**config.mk**
```make
export PLATFORM = ihp-sg13g2
export DESIGN_NAME = fnd_scan_decoder
export DESIGN_NICKNAME = d
export VERILOG_FILES = /design/src/rtl/fnd_scan_decoder.sv
export SDC_FILE = /design/constraint.sdc
export NUM_CORES = 1
export LEC_CHECK = 0
export BUFFER_PORTS_ARGS = -buffer_cell sg13g2_buf_2
export CORE_ASPECT_RATIO = 0.6
export CORE_MARGIN = 17
export CORE_UTILIZATION = 60
export CTS_BUF_LIST = sg13g2_buf_16
export DETAILED_ROUTE_END_ITERATION = 8
export GPL_TIMING_DRIVEN = 0
export MAX_ROUTING_LAYER = Metal4
export PLACE_DENSITY_LB_ADDON = 0.12
export SYNTH_ARGS = -nofsm -noshare
export SYNTH_HDL_FRONTEND = slang
export SYNTH_SLANG_ARGS = --single-unit
```
**constraint.sdc**
```tcl
create_clock -name clk -period 2.8 [get_ports clk]
set_input_delay 0.14 -clock clk [delete_from_list [all_inputs] [get_ports clk]]
set_output_delay 0.14 -clock clk [all_outputs]
set_load 0.02 [all_outputs]
```
**src/rtl/fnd_scan_decoder.sv**
```systemverilog
// Reads a multiplexed 4-digit FND scan back into BCD and binary.
// Optional per-digit decimal point capture: define FND_DP_CAPTURE_EN.
module fnd_scan_decoder #(
   parameter int STABLE_CYCLES = 4
) (
   input  logic        clk,
   input  logic        reset,
   input  logic [3:0]  fnd_digit,
   input  logic [7:0]  fnd_data,
   output logic [15:0] bcd,
   output logic [13:0] value,
   output logic        frame_valid,
   output logic        seg_err
`ifdef FND_DP_CAPTURE_EN
   ,
   output logic [3:0]  dp
`endif
);

   localparam int CW = (STABLE_CYCLES > 2) ? $clog2(STABLE_CYCLES) : 1;
   localparam logic [CW-1:0] CNT_MAX = CW'(STABLE_CYCLES - 1);
`ifdef FND_DP_CAPTURE_EN
   localparam logic [7:0] CMP_MASK = 8'hFF;
`else
   localparam logic [7:0] CMP_MASK = 8'h7F;
`endif

   typedef enum logic [1:0] {
      S_COLLECT,
      S_CONV,
      S_OUT
   } state_t;

   state_t state, state_nx;

   logic [3:0]    prev_digit;
   logic [7:0]    prev_data;
   logic [CW-1:0] cnt;
   logic [15:0]   slots;
   logic [3:0]    mask, mask_nx;
   logic          err, err_nx;
   logic [15:0]   snap;
   logic          snap_err;
   logic [13:0]   acc, acc_nx;
   logic [1:0]    idx;

   logic          sel_ok;
   logic [1:0]    sel_idx;
   logic [3:0]    seg_bcd;
   logic          seg_bad;
   logic          stable, cap;
   logic          snap_en, conv_en, out_en;

`ifdef FND_DP_CAPTURE_EN
   logic [3:0] dp_slot, snap_dp;
`endif

   always_comb begin
      sel_ok  = 1'b1;
      sel_idx = 2'd0;
      case (fnd_digit)
         4'b1110: sel_idx = 2'd0;
         4'b1101: sel_idx = 2'd1;
         4'b1011: sel_idx = 2'd2;
         4'b0111: sel_idx = 2'd3;
         default: sel_ok  = 1'b0;
      endcase
   end

   // dp (bit7) never takes part in the digit decode
   always_comb begin
      seg_bcd = 4'd0;
      seg_bad = 1'b0;
      case (fnd_data[6:0])
         7'h40:   seg_bcd = 4'd0;
         7'h79:   seg_bcd = 4'd1;
         7'h24:   seg_bcd = 4'd2;
         7'h30:   seg_bcd = 4'd3;
         7'h19:   seg_bcd = 4'd4;
         7'h12:   seg_bcd = 4'd5;
         7'h02:   seg_bcd = 4'd6;
         7'h78:   seg_bcd = 4'd7;
         7'h00:   seg_bcd = 4'd8;
         7'h10:   seg_bcd = 4'd9;
         default: seg_bad = 1'b1;
      endcase
   end

   assign stable = sel_ok
                && (fnd_digit == prev_digit)
                && ((fnd_data & CMP_MASK) == (prev_data & CMP_MASK));
   assign cap    = stable && (cnt == CNT_MAX - 1'b1);

   always_comb begin
      mask_nx = snap_en ? 4'd0 : mask;
      err_nx  = snap_en ? 1'b0 : err;
      if (cap) begin
         mask_nx[sel_idx] = 1'b1;
         err_nx           = err_nx | seg_bad;
      end
   end

   assign acc_nx = (acc << 3) + (acc << 1)
                 + {10'd0, snap[{idx, 2'b00} +: 4]};

   always_ff @(posedge clk) begin
      if (!reset) state <= S_COLLECT;
      else        state <= state_nx;
   end

   always_comb begin
      state_nx = state;
      snap_en  = 1'b0;
      conv_en  = 1'b0;
      out_en   = 1'b0;
      case (state)
         S_COLLECT: begin
            if (mask == 4'hF) begin
               snap_en  = 1'b1;
               state_nx = S_CONV;
            end
         end
         S_CONV: begin
            conv_en = 1'b1;
            if (idx == 2'd0) begin
               out_en   = 1'b1;
               state_nx = S_OUT;
            end
         end
         S_OUT:   state_nx = S_COLLECT;
         default: state_nx = S_COLLECT;
      endcase
   end

   always_ff @(posedge clk) begin
      if (!reset) begin
         prev_digit  <= 4'hF;
         prev_data   <= 8'hFF;
         cnt         <= '0;
         slots       <= 16'd0;
         mask        <= 4'd0;
         err         <= 1'b0;
         snap        <= 16'd0;
         snap_err    <= 1'b0;
         acc         <= 14'd0;
         idx         <= 2'd0;
         bcd         <= 16'd0;
         value       <= 14'd0;
         frame_valid <= 1'b0;
         seg_err     <= 1'b0;
      end else begin
         prev_digit  <= fnd_digit;
         prev_data   <= fnd_data;
         if (!stable)              cnt <= '0;
         else if (cnt != CNT_MAX)  cnt <= cnt + 1'b1;
         mask        <= mask_nx;
         err         <= err_nx;
         if (cap) slots[{sel_idx, 2'b00} +: 4] <= seg_bcd;
         if (snap_en) begin
            snap     <= slots;
            snap_err <= err;
            acc      <= 14'd0;
            idx      <= 2'd3;
         end
         if (conv_en) begin
            acc <= acc_nx;
            idx <= idx - 2'd1;
         end
         frame_valid <= out_en;
         if (out_en) begin
            value   <= acc_nx;
            bcd     <= snap;
            seg_err <= snap_err;
         end
      end
   end

`ifdef FND_DP_CAPTURE_EN
   always_ff @(posedge clk) begin
      if (!reset) begin
         dp_slot <= 4'd0;
         snap_dp <= 4'd0;
         dp      <= 4'd0;
      end else begin
         if (cap)     dp_slot[sel_idx] <= ~fnd_data[7];
         if (snap_en) snap_dp <= dp_slot;
         if (out_en)  dp <= snap_dp;
      end
   end
`endif

endmodule

```
After elaboration in Yosys (flattened, before gate mapping)
Index checks and enable logic that the tools add are counted.
{ "totals": {"reg_bits": 100, "inputBits": 14, "output_inout_bits": 32} }
{ "classes": {"n_addsub": 5, "n_lt_le_gt_ge": 2, "eq_ne": 21, "shifts": 3, "mux": 23, "bitwise_logic": 2, "reduce_logical": 12} }
{ "ops": {"columns": ["cell", "n"], "rows": [
  ["case mux 4 bit (9 select lines)", 1],
  ["2-to-1 mux 13 bit", 2],
  ["equality test 7 x 5 -> 1 bit, second input constant", 3],
  ["equality test 7 bit, second input constant", 3],
  ["bitwise mux 16 bit", 1],
  ["equality test 4 bit, second input constant", 4],
  ["variable shift 4 x 6 -> 16 bit, first input constant", 1],
  ["indexed part select 16 x 5 -> 4 bit", 1],
  ["indexed part select 4 x 6 -> 16 bit", 1],
  ["adder 14 bit", 1],
  ["adder 14 x 4 -> 14 bit", 1],
  ["equality test 7 x 6 -> 1 bit, second input constant", 2],
  ["2-to-1 mux 1 bit", 10],
  ["OR reduction 10 bit", 1],
  ["2-to-1 mux 2 bit", 4],
  ["2-to-1 mux 4 bit", 2],
  ["equality test 7 x 2 -> 1 bit, second input constant", 1],
  ["equality test 7 bit", 1],
  ["logical NOT 7 bit", 1],
  ["inequality test 2 bit, second input constant", 3],
  ["negator 4 -> 6 bit", 1],
  ["case mux 2 bit (3 select lines)", 1],
  ["equality test 4 x 3 -> 1 bit, second input constant", 1],
  ["equality test 4 bit", 1],
  ["15 further kinds", 20]
]} }

Depth between registers and ports, before layout
Gate-level depths: netlist of the first run.
{ "logic_depth": {"depth_word": 8, "ltp_mapped": 15} }

Least setup slack after synthesis of the first run
OpenSTA, ideal clock, no wires.
{ "synth_path": {"path_kind": "flip-flop to flip-flop", "start": "register idx[0]", "end": "register acc[12]", "setup_time_ns": 0.121, "t_arrival_ns": 1.939, "path_slack_ns": 0.740, "path_stages_with_launch": 15, "n_path_buf": 2, "cell_sequence": "dfrbpq_1 -> buf_16 -> mux4_1 -> buf_4 -> o21ai_1 -> nand3_1 -> a221oi_1 -> a22oi_1 -> nand3b_1 -> o21ai_1 -> nand3_1 -> a22oi_1 -> nand3_1 -> or4_1 -> nand3_1"} }
{ "synth_via": {"elab_chain_cells": 3} }
{ "synth_rtl": {"columns": ["element", "line_no", "rtl"], "rows": [
  ["start, declared", "45", "logic [1:0] idx;"],
  ["start signal, assigned", "167", "idx <= idx - 2'd1;"],
  ["indexed part select 16 x 5 -> 4 bit", "104", "+ {10'd0, snap[{idx, 2'b00} +: 4]};"],
  ["adder 14 x 4 -> 14 bit", "104", null],
  ["2-to-1 mux 13 bit", "165", "if (conv_en) begin"],
  ["end signal, assigned", "166", "acc <= acc_nx;"],
  ["end, declared", "44", "logic [13:0] acc, acc_nx;"]
]} }
Every way passes these cells.
A chain may end at the register's enable or synchronous reset.

Final worst setup path of the first run
{ "layout_path": {"start": "register idx[0]", "end": "register value[12]"} }
{ "layout_via": {"elab_chain_cells": 3} }
{ "layout_rtl": {"columns": ["element", "line_no", "rtl"], "rows": [
  ["parallel branches: the longest is 3 deep, another holds adder 14 x 4 -> 14 bit", null, null],
  ["end signal, assigned", "171", "value <= acc_nx;"],
  ["end, declared", "11", "output logic [13:0] value,"]
]} }
Several ways; the timed one is not identified.

==> results of run 1 <==
-- power by group through the flow --
| stage | clock [mW] | combinational (mW) | sequential, mW |
|---|---|---|---|
| after CTS | 1.34 | 0.0741 | 1.93 |
| after global routing | 1.40 | 0.0867 | 1.93 |
| after floorplan | 0 | 0.0473 | 1.95 |
| final | 1.33 | 0.0783 | 1.93 |
| after global placement | 0 | 0.0648 | 1.95 |
| after detailed placement | 0 | 0.0733 | 1.95 |
-- area by class of cell --
cell class,count,share of cell area (%)
Timing Repair Buffer,85,5.43
Clock buffer,17,6.07
Buffer,55,3.59
Multi-Input combinational cell,520,39.1
Tie cell,100,5.72
Inverter,24,1.03
Clock inverter,12,0.515
Sequential cell,100,38.6
-- sequential cells by signal, summed over array words and instances (netlist names) --
signal / cells
slots: 16
snap_err: 1
mask: 4
frame_valid: 1
prev_data: 7
prev_digit: 4
err: 1
cnt: 2
value: 14
bcd: 16
state: 2
seg_err: 1
snap: 16
idx: 2
acc: 13
-- cell usage after synthesis (all sizes together) --
master / n / area, um2
nand4: 5 / 54.4
a21oi: 86 / 780
or4: 1 / 14.5
a221oi: 8 / 116
nand3: 19 / 172
and2: 15 / 136
nor4: 6 / 76.2
or3: 4 / 50.8
nand2b: 20 / 181
inv: 24 / 131
and3: 6 / 76.2
a22oi: 18 / 195
and4: 4 / 58.1
xor2: 21 / 305
nor3: 20 / 181
xnor2: 20 / 290
tiehi: 1 / 7.26
or2: 6 / 54.4
nor2b: 13 / 118
dfrbpq: 100 / 4900
o21ai: 39 / 354
mux2: 4 / 72.6
nand3b: 4 / 50.8
nand2: 120 / 871
mux4: 4 / 152
a21o: 7 / 88.9
buf: 55 / 455
nor2: 70 / 508
-- kinds of logic after synthesis --
logic type	share of synthesized area, %
AOI/OAI and AO/OA	14.7
DFF	46.9
and+or+nand+nor	24.9
muxes	2.15
other	0.0694
xor gates and xnor gates	5.69
buffers and inverters	5.61
-- path summary, 6_finish.rpt --
| path | startpoint | endpoint | slack [ns] |
|---|---|---|---|
| worst max-delay path | idx[0]$_SDFFE_PN0P_ | value[12]$_SDFFE_PN0P_ | 0.12 |
| worst min-delay path | fnd_digit[0] | prev_digit[0]$_SDFF_PN1_ | 0.13 |
| worst max register to register | idx[0]$_SDFFE_PN0P_ | value[12]$_SDFFE_PN0P_ | 0.12 |
| worst min register to register | snap_err$_SDFFE_PN0P_ | seg_err$_SDFFE_PN0P_ | 0.29 |
-- metrics by stage --
step                      setup TNS (ns)  worst slack [ns]
final                                  0             0.118
after global routing             -0.0183           -0.0104
after CTS                              0            0.0681
after detailed placement               0            0.0929
after global placement                 0             0.431
after floorplan                        0             0.740
-- metal layers --
layer   vias up  wire length, um
Metal3      226            12000
Metal4        0             1040
Metal2     2536            10600
Metal5        -                0
Metal1     2750                -
-- what timing repair did --
action	CTS	global route
resized for setup	0	1
setup endpoints to repair	0	7
setup buffers	0	6
==> metrics.md, run 1 <==
| Metric | Value |
|---|---|
| Outcome | finished with violations |
| Failing checks | fanout limit |
| Avg Synthesized Cell Area | 14.9 um2 |
| CTS root buf | buf_16 |
| Power Internal | about 2.8 mW |
| GR peak layer | Metal2 |
| I/O Buffers | 39 |
| Crit path kind | flop to flop |
| Placed cells | 878 |
| Routed WL | 23.7 mm |
| Psw | 499 uW |
| Via count | roughly 5500 |
| Max-cap violations | 0 |
| Grt Metal2 use | between 20% and 30% |
| Critical Path Sink Type | flop |
| Max Freq | ~370 MHz |
| Sum of buffers and inverters on the critical path | 4 |
| Metal4 Use GR | less than 1% |
| Row Count | 26 |
| Max-fanout violation count | 1 |
| WP depth | 16 |
| Synth Instances | 700 |
| Worst reg2reg path depth | 16 |
| Commonest non-fill, non-tap cell in the layout | nand2_1 |
| CTS Buffer Depth | 2 |
| Area grow syn2layout | 21.5% |
| Initial Utilization | between 60% and 70% |
| Final-report setup violation count | 0 |
| Final std cells w/o fill | 913 |
| Final Max Slew Viols | 0 |
| Multi-input logic area | about 0.0050 mm2 |
| Vias per inst | approximately 6.0 |
| Combinational cell fraction of total power | around 2.3% |
| Sequential Power Share | just under 60% |
| Seq/Total Area, Yosys | 46.9% |
| Hold depth | 2 |
| Arr. time, crit path | 2.78 ns |
| Die Wd | around 200 um |
| Final non-filler cell area | approximately 0.013 mm2 |
| Post-Route Utilization | roughly 76% |
| Final hold viol count | 0 |
| Clock transition at the registers of the reported paths | about 0.03 ns |
| Initial antenna violation count | 0 |
| Worst hold slack | 0.126 ns |
| CTS Sinks | 100 |
| CP required | 2.89 ns |
| Tapcells | 0 |
| Metal3 Use GR | between 20% and 30% |
| Crit-path slowest cell | mux4_1 |
| Drc violations | 0 |
| Grt ovf | 0 |
| Share of cells above drive strength 1 | 6.90% |
| 1st-pass router iterations | 5 |
| Hold Path Class | input port to flop |
| Final net count | ~920 |
| Clock Skews | approximately 0.009 ns |
| CP max stage delay | 0.26 ns |
| CP Cell Sequence | buf_16, buf_2, mux4_1, buf_4, o21ai_1, buf_1, a21o_1, a22oi_1, o21ai_1, nand3_1, o21ai_1, nand3_1, a22oi_1, nand3_1, nor3_1, or3_1 |
| Syn. warnings | 1 |
| Inserted Clock Buffers | 17 |
| Leak pwr | approximately 320 nW |
| Full die area | approximately 0.028 mm2 |
| Antenna-violating nets left | 0 |
| Clock power share | approximately two fifths |
| Worst-Skew Late Latency | between 0.2 and 0.25 ns |
| Sw Share | between 10 and 15% |
| CP top delay family | compound AO/OA/AOI/OAI gates |
| Antenna cells | 0 |
| Largest net degree at the start of global routing | 17 |
| GRT Util Overall | around 16% |
| I/O pin total | between 40 and 50 |
| Min cycle time layout | approximately 2.7 ns |
| Max VDD drop | roughly 5600 uV |
| Global-route wire length before repair | ~36 mm |
| Post-synthesis register bit count | 100 |
| Distinct cells, synth | 32 |
| CTS tree | done |
| Fin crit share | 95.8% |
| Hold-fix buffers at CTS | 0 |
| Total power | about 3.3 mW |
| Die H | 136 um |
| Power Density | ~260 mW/mm2 |
| CTS H-tree lvls | 4 |
| Least-Margin Pin Slew | between 0.4 and 0.5 ns |
| GP Congestion | 0.660 |
| Startpoint Class | flop |
| Synth Cell Area | 0.0105 mm2 |
| Core area | 0.0167 mm2 |
| Layout fillers | 749 |
| Slew margin rel. | between 80% and 90% |
| FF/Latch Area | around 0.0049 mm2 |
| Commonest non-fill, non-tap cells in the layout | 120 x nand2_1, 100 x dfrbpq_1, 100 x tiehi |
| Area post-placement | around 0.012 mm2 |
| Initial drt markers | 564 |
| Post-detail-place hpwl | ~19 mm |
| Crit-path max FO | 8 |
| Routed wire per std cell | approximately 26 um |
| Vias in the first global route | roughly 5400 |
Note: power is estimated with default switching activity, not from simulation.
==> run 2, diff against run 1 <==
ABC_AREA = 1   (was unset)
CORE_UTILIZATION = 59   (was 60)
==> run 2 against run 1 <==
  * The flow still finishes with violations (fanout limit)
  * Synthesized cell count fell by 13%
  * Non-clock buffer count down 42
  * Critical endpoint is now value[13]$_SDFFE_PN0P_
  * Die area fell by 7.4%
  * Count of clock-buffer cells in the layout stayed put
  * Global-route usage fell by 2.3 points
  * Final cell count decreased by 12%
  * Critical path depth up 6
  * Wire length down 22%
  * Sequential share of layout area grew 4.3 points
  * Via count shrank 19%
  * Clock skew shrank 0.0061 ns
==> metrics.md, run 2 <==
| Metric | Value |
|---|---|
| Outcome | finished with violations |
| Failing checks | fanout limit |
| CTS tree | done |
| Die Wd | 196 um (-4.0%) |
| Clock Skews | 0.00291 ns (-0.00611 ns) |
| Routed wire per std cell | 23.2 um (-11%) |
| Grt ovf | 0 (unchanged) |
| Sw Share | 14.7% (-0.26 points) |
| Combinational cell fraction of total power | 2.4% (about the same) |
| Tapcells | 0 (unchanged) |
| GRT Util Overall | 13.9% (-2.3 points) |
| Syn. warnings | 1 (unchanged) |
| Core area | 0.0153 mm2 (-8.5%) |
| CP required | 2.89 ns (about the same) |
| CTS Buffer Depth | 2 (unchanged) |
| R2r startpoint | idx[0]$_SDFFE_PN0P_ |
| Share of cells above drive strength 1 | 10.2% (+3.3 points) |
| Critical path's most frequent cell | nand2_2 |
| Simple-gate area share of the yosys netlist | 17.8% (-7.1 points) |
| Slew margin rel. | 83.9% (+2.0 points) |
| Sum of buffers and inverters on the critical path | 4 (unchanged) |
| Clock transition at the registers of the reported paths | 0.03 ns (about the same) |
| I/O pin total | 46 (unchanged) |
| Die H | 131 um (-3.6%) |
| Post-Route Utilization | 74.7% (-1.3 points) |
| Layout fillers | 657 (-12%) |
| CP Cell Sequence | buf_16, buf_16, buf_1, nand2_1, nand3_1, nand3_1, inv_1, nor2_1, o21ai_1, nand2_2, nand2_2, nand2_2, o21ai_1, nand2_2, nand2_2, nand2_2, nand2_2, nand3_1, nand2_2, nor2_1, nor2_2, a21oi_2 |
| Inserted Clock Buffers | 17 (unchanged) |
| Crit-path max FO | 8 (unchanged) |
| Max-cap violations | 0 (unchanged) |
| Synth Cell Area | 0.00932 mm2 (-11%) |
| Avg Synthesized Cell Area | 15.3 um2 (+2.5%) |
| Vias in the first global route | 4568 (-16%) |
| Initial Utilization | 60.9% (-1.6 points) |
| Final-report setup violation count | 0 (unchanged) |
| CTS root buf | buf_16 |
| Arr. time, crit path | 2.34 ns (-0.44 ns) |
| Biggest regs | bcd x16, slots x16, snap x16 |
| Crit-path slowest cell | dfrbpq_1 |
| I/O Buffers | 40 (+2.6%) |
| Synth top area share | 52.6% (+5.7 points) |
| Main combinational cell family by area after synthesis | simple AND/OR/NAND/NOR gates |
| Row Count | 25 (-3.8%) |
| TNS Setup | 0 ns (unchanged) |
| Post-synthesis xor/xnor area fraction | 4.99% (-0.71 points) |
| Final net count | 806 (-12%) |
| Top cell type by total area after synthesis | dfrbpq_1 |
| Drc violations | 0 (unchanged) |
| Leak pwr | 316 nW (-1.7%) |
| Routed WL | 18.6 mm (-22%) |
| Setup bufs post-CTS | 0 (unchanged) |
| Worst hold start | fnd_digit[1] |
| Via count | 4444 (-19%) |
| CP max stage delay | 0.21 ns (-0.05 ns) |
| RSZ-0062 raised after global routing | false |
| Clock power share | 39.6% (-0.2 points) |
| Distinct cells, synth | 28 (-13%) |
| Vias per inst | 5.54 (-8.2%) |
| Min cycle time layout | 2.25 ns (-0.437 ns) |
| Crit path kind | flop to flop |
| Hold Path Class | input port to flop |
| Antenna cells | 0 (unchanged) |
| Ys flop type | dfrbpq_1 |
| Max VDD drop | 5380 uV (-4.0%) |
| Psw | 489 uW (-2.1%) |
| 1st-pass router iterations | 4 (-1) |
| Power Density | 292 mW/mm2 (+11%) |
| Area grow syn2layout | 22.5% |
| Startpoint Class | flop |
| Max-fanout violation count | 1 (unchanged) |
| Sequential Power Share | 58.1% (+0.2 points) |
| Least-Margin Pin Slew | 0.403 ns (-0.0494 ns) |
| Power Internal | 2.84 mW (about the same) |
| Post-synthesis register bit count | 100 (unchanged) |
| Initial drt markers | 229 (-59%) |
| Synth top cells by count | 100 x a21oi_1, 100 x dfrbpq_1, 100 x nand2_1 |
| Commonest non-fill, non-tap cells in the layout | 100 x a21oi_1, 100 x nand2_1, 100 x dfrbpq_1, 100 x tiehi, 82 x inv_1 |
| Post-detail-place hpwl | 14.8 mm (-21%) |
| CTS H-tree lvls | 4 (unchanged) |
| Critical Path Sink Type | flop |
| Critical path startpoint | idx[0]$_SDFFE_PN0P_ |
| Max Freq | 445 MHz (+19%) |
| Synth Instances | 609 (-13%) |
| Antenna-violating nets left | 0 (unchanged) |
| Fin crit share | 80.2% (-16 points) |
| Cts repair resizes | 0 (unchanged) |
| Global-route wire length before repair | 29.5 mm (-19%) |
| Initial antenna violation count | 0 (unchanged) |
| Compound-gate portion of the synthesized area | 16.6% (+1.9 points) |
| Top post-synthesis cells by area | dfrbpq_1 53%, a21oi_1 9.7%, nand2_1 7.8% |
| Final Max Slew Viols | 0 (unchanged) |
| Mux cell area share after synthesis | 0% (-2.2 points) |
| Worst-Skew Late Latency | 0.21 ns (about the same) |
| CTS Sinks | 100 (unchanged) |
| Full die area | 0.0258 mm2 (-7.4%) |
| Largest net degree at the start of global routing | 17 (unchanged) |
| Seq/Total Area, Yosys | 52.6% (+5.7 points) |
| Hold-fix buffers at CTS | 0 (unchanged) |
| Final hold viol count | 0 (unchanged) |
| GP Congestion | 0.590 (-11%) |
| CP top delay family | simple AND/OR/NAND/NOR gates |
## run 2: path summary, 6_finish.rpt
| kind | end | slack, ns | cells past startpoint |
|---|---|---|---|
| worst max-delay path | value[13]$_SDFFE_PN0P_ | 0.55 | 22 |
| worst min-delay path | prev_digit[1]$_SDFF_PN1_ | 0.13 | 3 |
| worst max register to register | value[13]$_SDFFE_PN0P_ | 0.55 | 22 |
| worst min register to register | slots[4]$_SDFFE_PN0P_ | 0.29 | 2 |
## run 2: metrics by stage
step                      power, mW  std cells  cell area (um2)  worst slack (ns)  hold WS, ns
final                          3.33        802            11400             0.555        0.135
after CTS                      3.34        802            11400             0.603        0.120
after global placement         2.01        748            10400             0.876        0.260
after detailed placement       2.02        773            10600             0.618        0.277
after floorplan                2.00        708            10000              1.09        0.243
after global routing           3.41        802            11400             0.367        0.109
## run 2: layout make-up
| type | count | area (um2) | share of cell area (%) |
|---|---|---|---|
| Inverter | 73 | 414 | 3.62 |
| Buffer | 33 | 332 | 2.91 |
| Clock buffer | 17 | 771 | 6.75 |
| Timing Repair Buffer | 65 | 544 | 4.77 |
| Multi-Input combinational cell | 402 | 3670 | 32.1 |
| Clock inverter | 12 | 65.3 | 0.572 |
| Sequential cell | 100 | 4900 | 42.9 |
| Tie cell | 100 | 726 | 6.36 |
## run 2: logic make-up (layout without fill, tap and decap cells)
kind of cell / Yosys count / in the layout
other cells: 1 / 100
buf+inv: 106 / 200
flops: 100 / 100
compound gates: 169 / 169
simple gates: 201 / 201
xor+xnor: 32 / 32
## run 2: per-layer routing
metal	track usage (%)	routed length, um
Metal4	0.0522	598
Metal5	-	0
Metal3	18.0	9380
Metal2	22.3	8630
## run 2: power by group through the flow
stage                     Sequential [mW]  Clock (mW)  Combinational [mW]
after floorplan                      1.95           0              0.0476
after global placement               1.95           0              0.0662
after detailed placement             1.95           0              0.0729
after CTS                            1.93        1.33              0.0736
after global routing                 1.93        1.39              0.0882
final                                1.93        1.32              0.0784
## run 2: worst reg2reg max path, stage delays in order, from the launching register on
cell and delay (ns):
dfrbpq_1 0.21, buf_16 0.10, buf_16 0.07, buf_1 0.15, nand2_1 0.09, nand3_1 0.06
nand3_1 0.14, inv_1 0.09, nor2_1 0.07, o21ai_1 0.18, nand2_2 0.09, nand2_2 0.06
nand2_2 0.07, o21ai_1 0.19, nand2_2 0.08, nand2_2 0.06, nand2_2 0.05, nand2_2 0.04
nand3_1 0.11, nand2_2 0.07, nor2_1 0.05, nor2_2 0.06, a21oi_2 0.05
==> run 3, diff against run 2 <==
ABC_AREA = 0   (was 1)
CORE_UTILIZATION = 60   (was 59)
clock period = 2.2 ns   (was 2.8 ns; I/O delays follow)
==> run 3 against run 2 <==
  * The run ends with fanout limit, setup timing unresolved
  * Fmax is 12% lower
  * Count of clock-buffer cells in the layout unchanged
  * Global-route usage rose by 3.3 points
  * Total power increased by 28%
  * Highest routed layer unchanged
  * Clock power rose by 29%
  * Sequential share of layout area decreased by 5.3 points
  * Sequential power increased by 27%
  * Design area grew 14%
  * Largest cell class is now multi-input combinational cells
==> metrics.md, run 3 (synthesized netlist as in run 1, its figures left out) <==
| Metric | Value |
|---|---|
| Outcome | finished with violations |
| Failing checks | fanout limit, setup timing |
| Clock transition at the registers of the reported paths | 0.03 ns (about the same) |
| Layout fillers | 714 (+8.7%) |
| Antenna cells | 0 (unchanged) |
| Clock Skews | 0.00774 ns (+0.00484 ns) |
| CTS Buffer Depth | 2 (unchanged) |
| Min cycle time layout | 2.57 ns (+0.321 ns) |
| Commonest non-fill, non-tap cells in the layout | 119 x nand2_1, 114 x buf_1, 100 x tiehi |
| Crit-path slowest cell | mux4_1 |
| CTS tree | done |
| GRT Util Overall | 17.2% (+3.3 points) |
| Vias in the first global route | 5640 (+23%) |
| Max-fanout violation count | 1 (unchanged) |
| Arr. time, crit path | 2.66 ns (+0.32 ns) |
| Initial antenna violation count | 0 (unchanged) |
| Tapcells | 0 (unchanged) |
| Routed WL | 25.2 mm (+36%) |
| CP Cell Sequence | buf_16, mux4_1, buf_8, o21ai_1, buf_1, a21o_1, a22oi_1, o21ai_1, nand3_1, o21ai_1, nand3_1, a22oi_1, nand3_1, buf_4, and3_1, or3_1 |
| 1st-pass router iterations | 5 (+1) |
| Sum of buffers and inverters on the critical path | 4 (unchanged) |
| Final-report setup violation count | 10 (+10) |
| CTS root buf | buf_16 |
| Biggest regs | bcd x16, slots x16, snap x16 |
| I/O pin total | 46 (unchanged) |
| Row Count | 26 (+4.0%) |
| I/O Buffers | 39 (-2.5%) |
| Inserted Clock Buffers | 17 (unchanged) |
| Full die area | 0.0278 mm2 (+8.0%) |
| Largest net degree at the start of global routing | 17 (unchanged) |
| Fin crit share | 117% (+36 points) |
| Drc violations | 0 (unchanged) |
| Max-cap violations | 0 (unchanged) |
| Grt ovf | 0 (unchanged) |
| Startpoint Class | flop |
| Critical Path Sink Type | flop |
| Slew margin rel. | 86.6% (+2.7 points) |
| RSZ-0062 raised after global routing | true |
| WP depth | 16 (-27%) |
| Crit-path max FO | 6 (-2) |
| Hold Path Class | input port to flop |
| Hold-fix buffers at CTS | 0 (unchanged) |
| CTS H-tree lvls | 4 (unchanged) |
| Core area | 0.0167 mm2 (+9.2%) |
| Initial Utilization | 62.6% (+1.6 points) |
| Vias per inst | 6.12 (+10%) |
| Leak pwr | 311 nW (-1.4%) |
| Max Freq | 390 MHz (-12%) |
| Worst-Skew Late Latency | 0.22 ns (about the same) |
| Final hold viol count | 0 (unchanged) |
| Initial drt markers | 645 (+180%) |
| CP max stage delay | 0.23 ns (+0.02 ns) |
| Post-detail-place hpwl | 18.7 mm (+27%) |
| Area post-placement | 0.0118 mm2 (+12%) |
| Least-Margin Pin Slew | 0.336 ns (-0.0669 ns) |
| Final non-filler cell area | 0.0130 mm2 (+14%) |
| Share of cells above drive strength 1 | 9.17% (-1.1 points) |
| CP top delay family | compound AO/OA/AOI/OAI gates |
| CP required | 2.29 ns (-0.60 ns) |
| CTS Sinks | 100 (unchanged) |
| Worst hold slack | 0.0969 ns (-0.0380 ns) |
| Antenna-violating nets left | 0 (unchanged) |
| Via count | 5736 (+29%) |
| Commonest non-fill, non-tap cell in the layout | nand2_1 |
| Hold depth | 2 (-1) |
| Final Max Slew Viols | 0 (unchanged) |
| GP Congestion | 0.660 (+12%) |
| Die H | 136 um (+3.7%) |
| Global-route wire length before repair | 38.4 mm (+30%) |
| Final std cells w/o fill | 938 (+17%) |
| Area grow syn2layout | 24.6% |
| Worst reg2reg path depth | 16 (-27%) |
| Placed cells | 878 (+14%) |
| Max VDD drop | 10500 uV (+95%) |
| Final net count | 942 (+17%) |
| Crit path kind | flop to flop |
| Die Wd | 204 um (+4.2%) |
| Power Density | 327 mW/mm2 (+12%) |
| Min setup slack post-route | -0.366 ns (-0.921 ns) |
| Routed wire per std cell | 26.9 um (+16%) |
[run 3: cell count changes in the layout (fill, tap and decap cells not counted), moves of 15 or more]
cell and change:
a21oi_1 -22, a22oi_1 +15, buf_1 +59, inv_1 -46
nand2_1 +19, nor2_1 +45, o21ai_1 -26
[run 3: per-stage QoR]
stage	utilization (%)	setup WS, ns	setup TNS (ns)	power [mW]
2_1_floorplan	-	0.140	0	2.54
3_3_place_gp	69.0	-0.169	-0.956	2.56
3_5_place_dp	70.7	-0.507	-6.17	2.57
4_1_cts	77.7	-0.145	-0.746	4.26
5_1_grt	78.0	-0.413	-2.64	4.35
6_report	78.0	-0.366	-1.75	4.26
[run 3: report_power, final]
part | switching, mW | internal [mW]
Combinational | 0.0736 | 0.0275
Sequential | 0.00251 | 2.46
Clock | 0.566 | 1.13
Total | 0.643 | 3.62
[run 3: path summary, 6_finish.rpt]
path	startpoint	end	slack [ns]
max	idx[0]$_SDFFE_PN0P_	value[12]$_SDFFE_PN0P_	-0.37
min	fnd_data[2]	prev_data[2]$_SDFF_PN1_	0.1
max reg2reg	idx[0]$_SDFFE_PN0P_	value[12]$_SDFFE_PN0P_	-0.37
min reg2reg	snap_err$_SDFFE_PN0P_	seg_err$_SDFFE_PN0P_	0.29
[run 3: timing repair]
action,4_1_cts,5_1_grt
pin swaps,27,21
setup endpoints to repair,18,16
setup buffers,81,13
resized for setup,20,10
[run 3: metal layers]
layer   vias to the layer above  wire [um]  GRT usage (%)
Metal2                     2626      11300           28.3
Metal5                        -          0              -
Metal4                        0       1590          0.772
Metal3                      306      12300           21.1
Metal1                     2804          -              -
[run 3: layout make-up]
| class | instances | area (um2) | share of cell area [%] |
|---|---|---|---|
| multi-input cells | 520 | 5040 | 38.7 |
| inverters | 24 | 131 | 1.00 |
| plain buffers | 52 | 401 | 3.08 |
| repair buffers | 113 | 980 | 7.53 |
| flip-flops and latches | 100 | 4900 | 37.6 |
| tie cells | 100 | 726 | 5.57 |
| clock inverters | 12 | 65.3 | 0.502 |
| clock buffers | 17 | 771 | 5.92 |
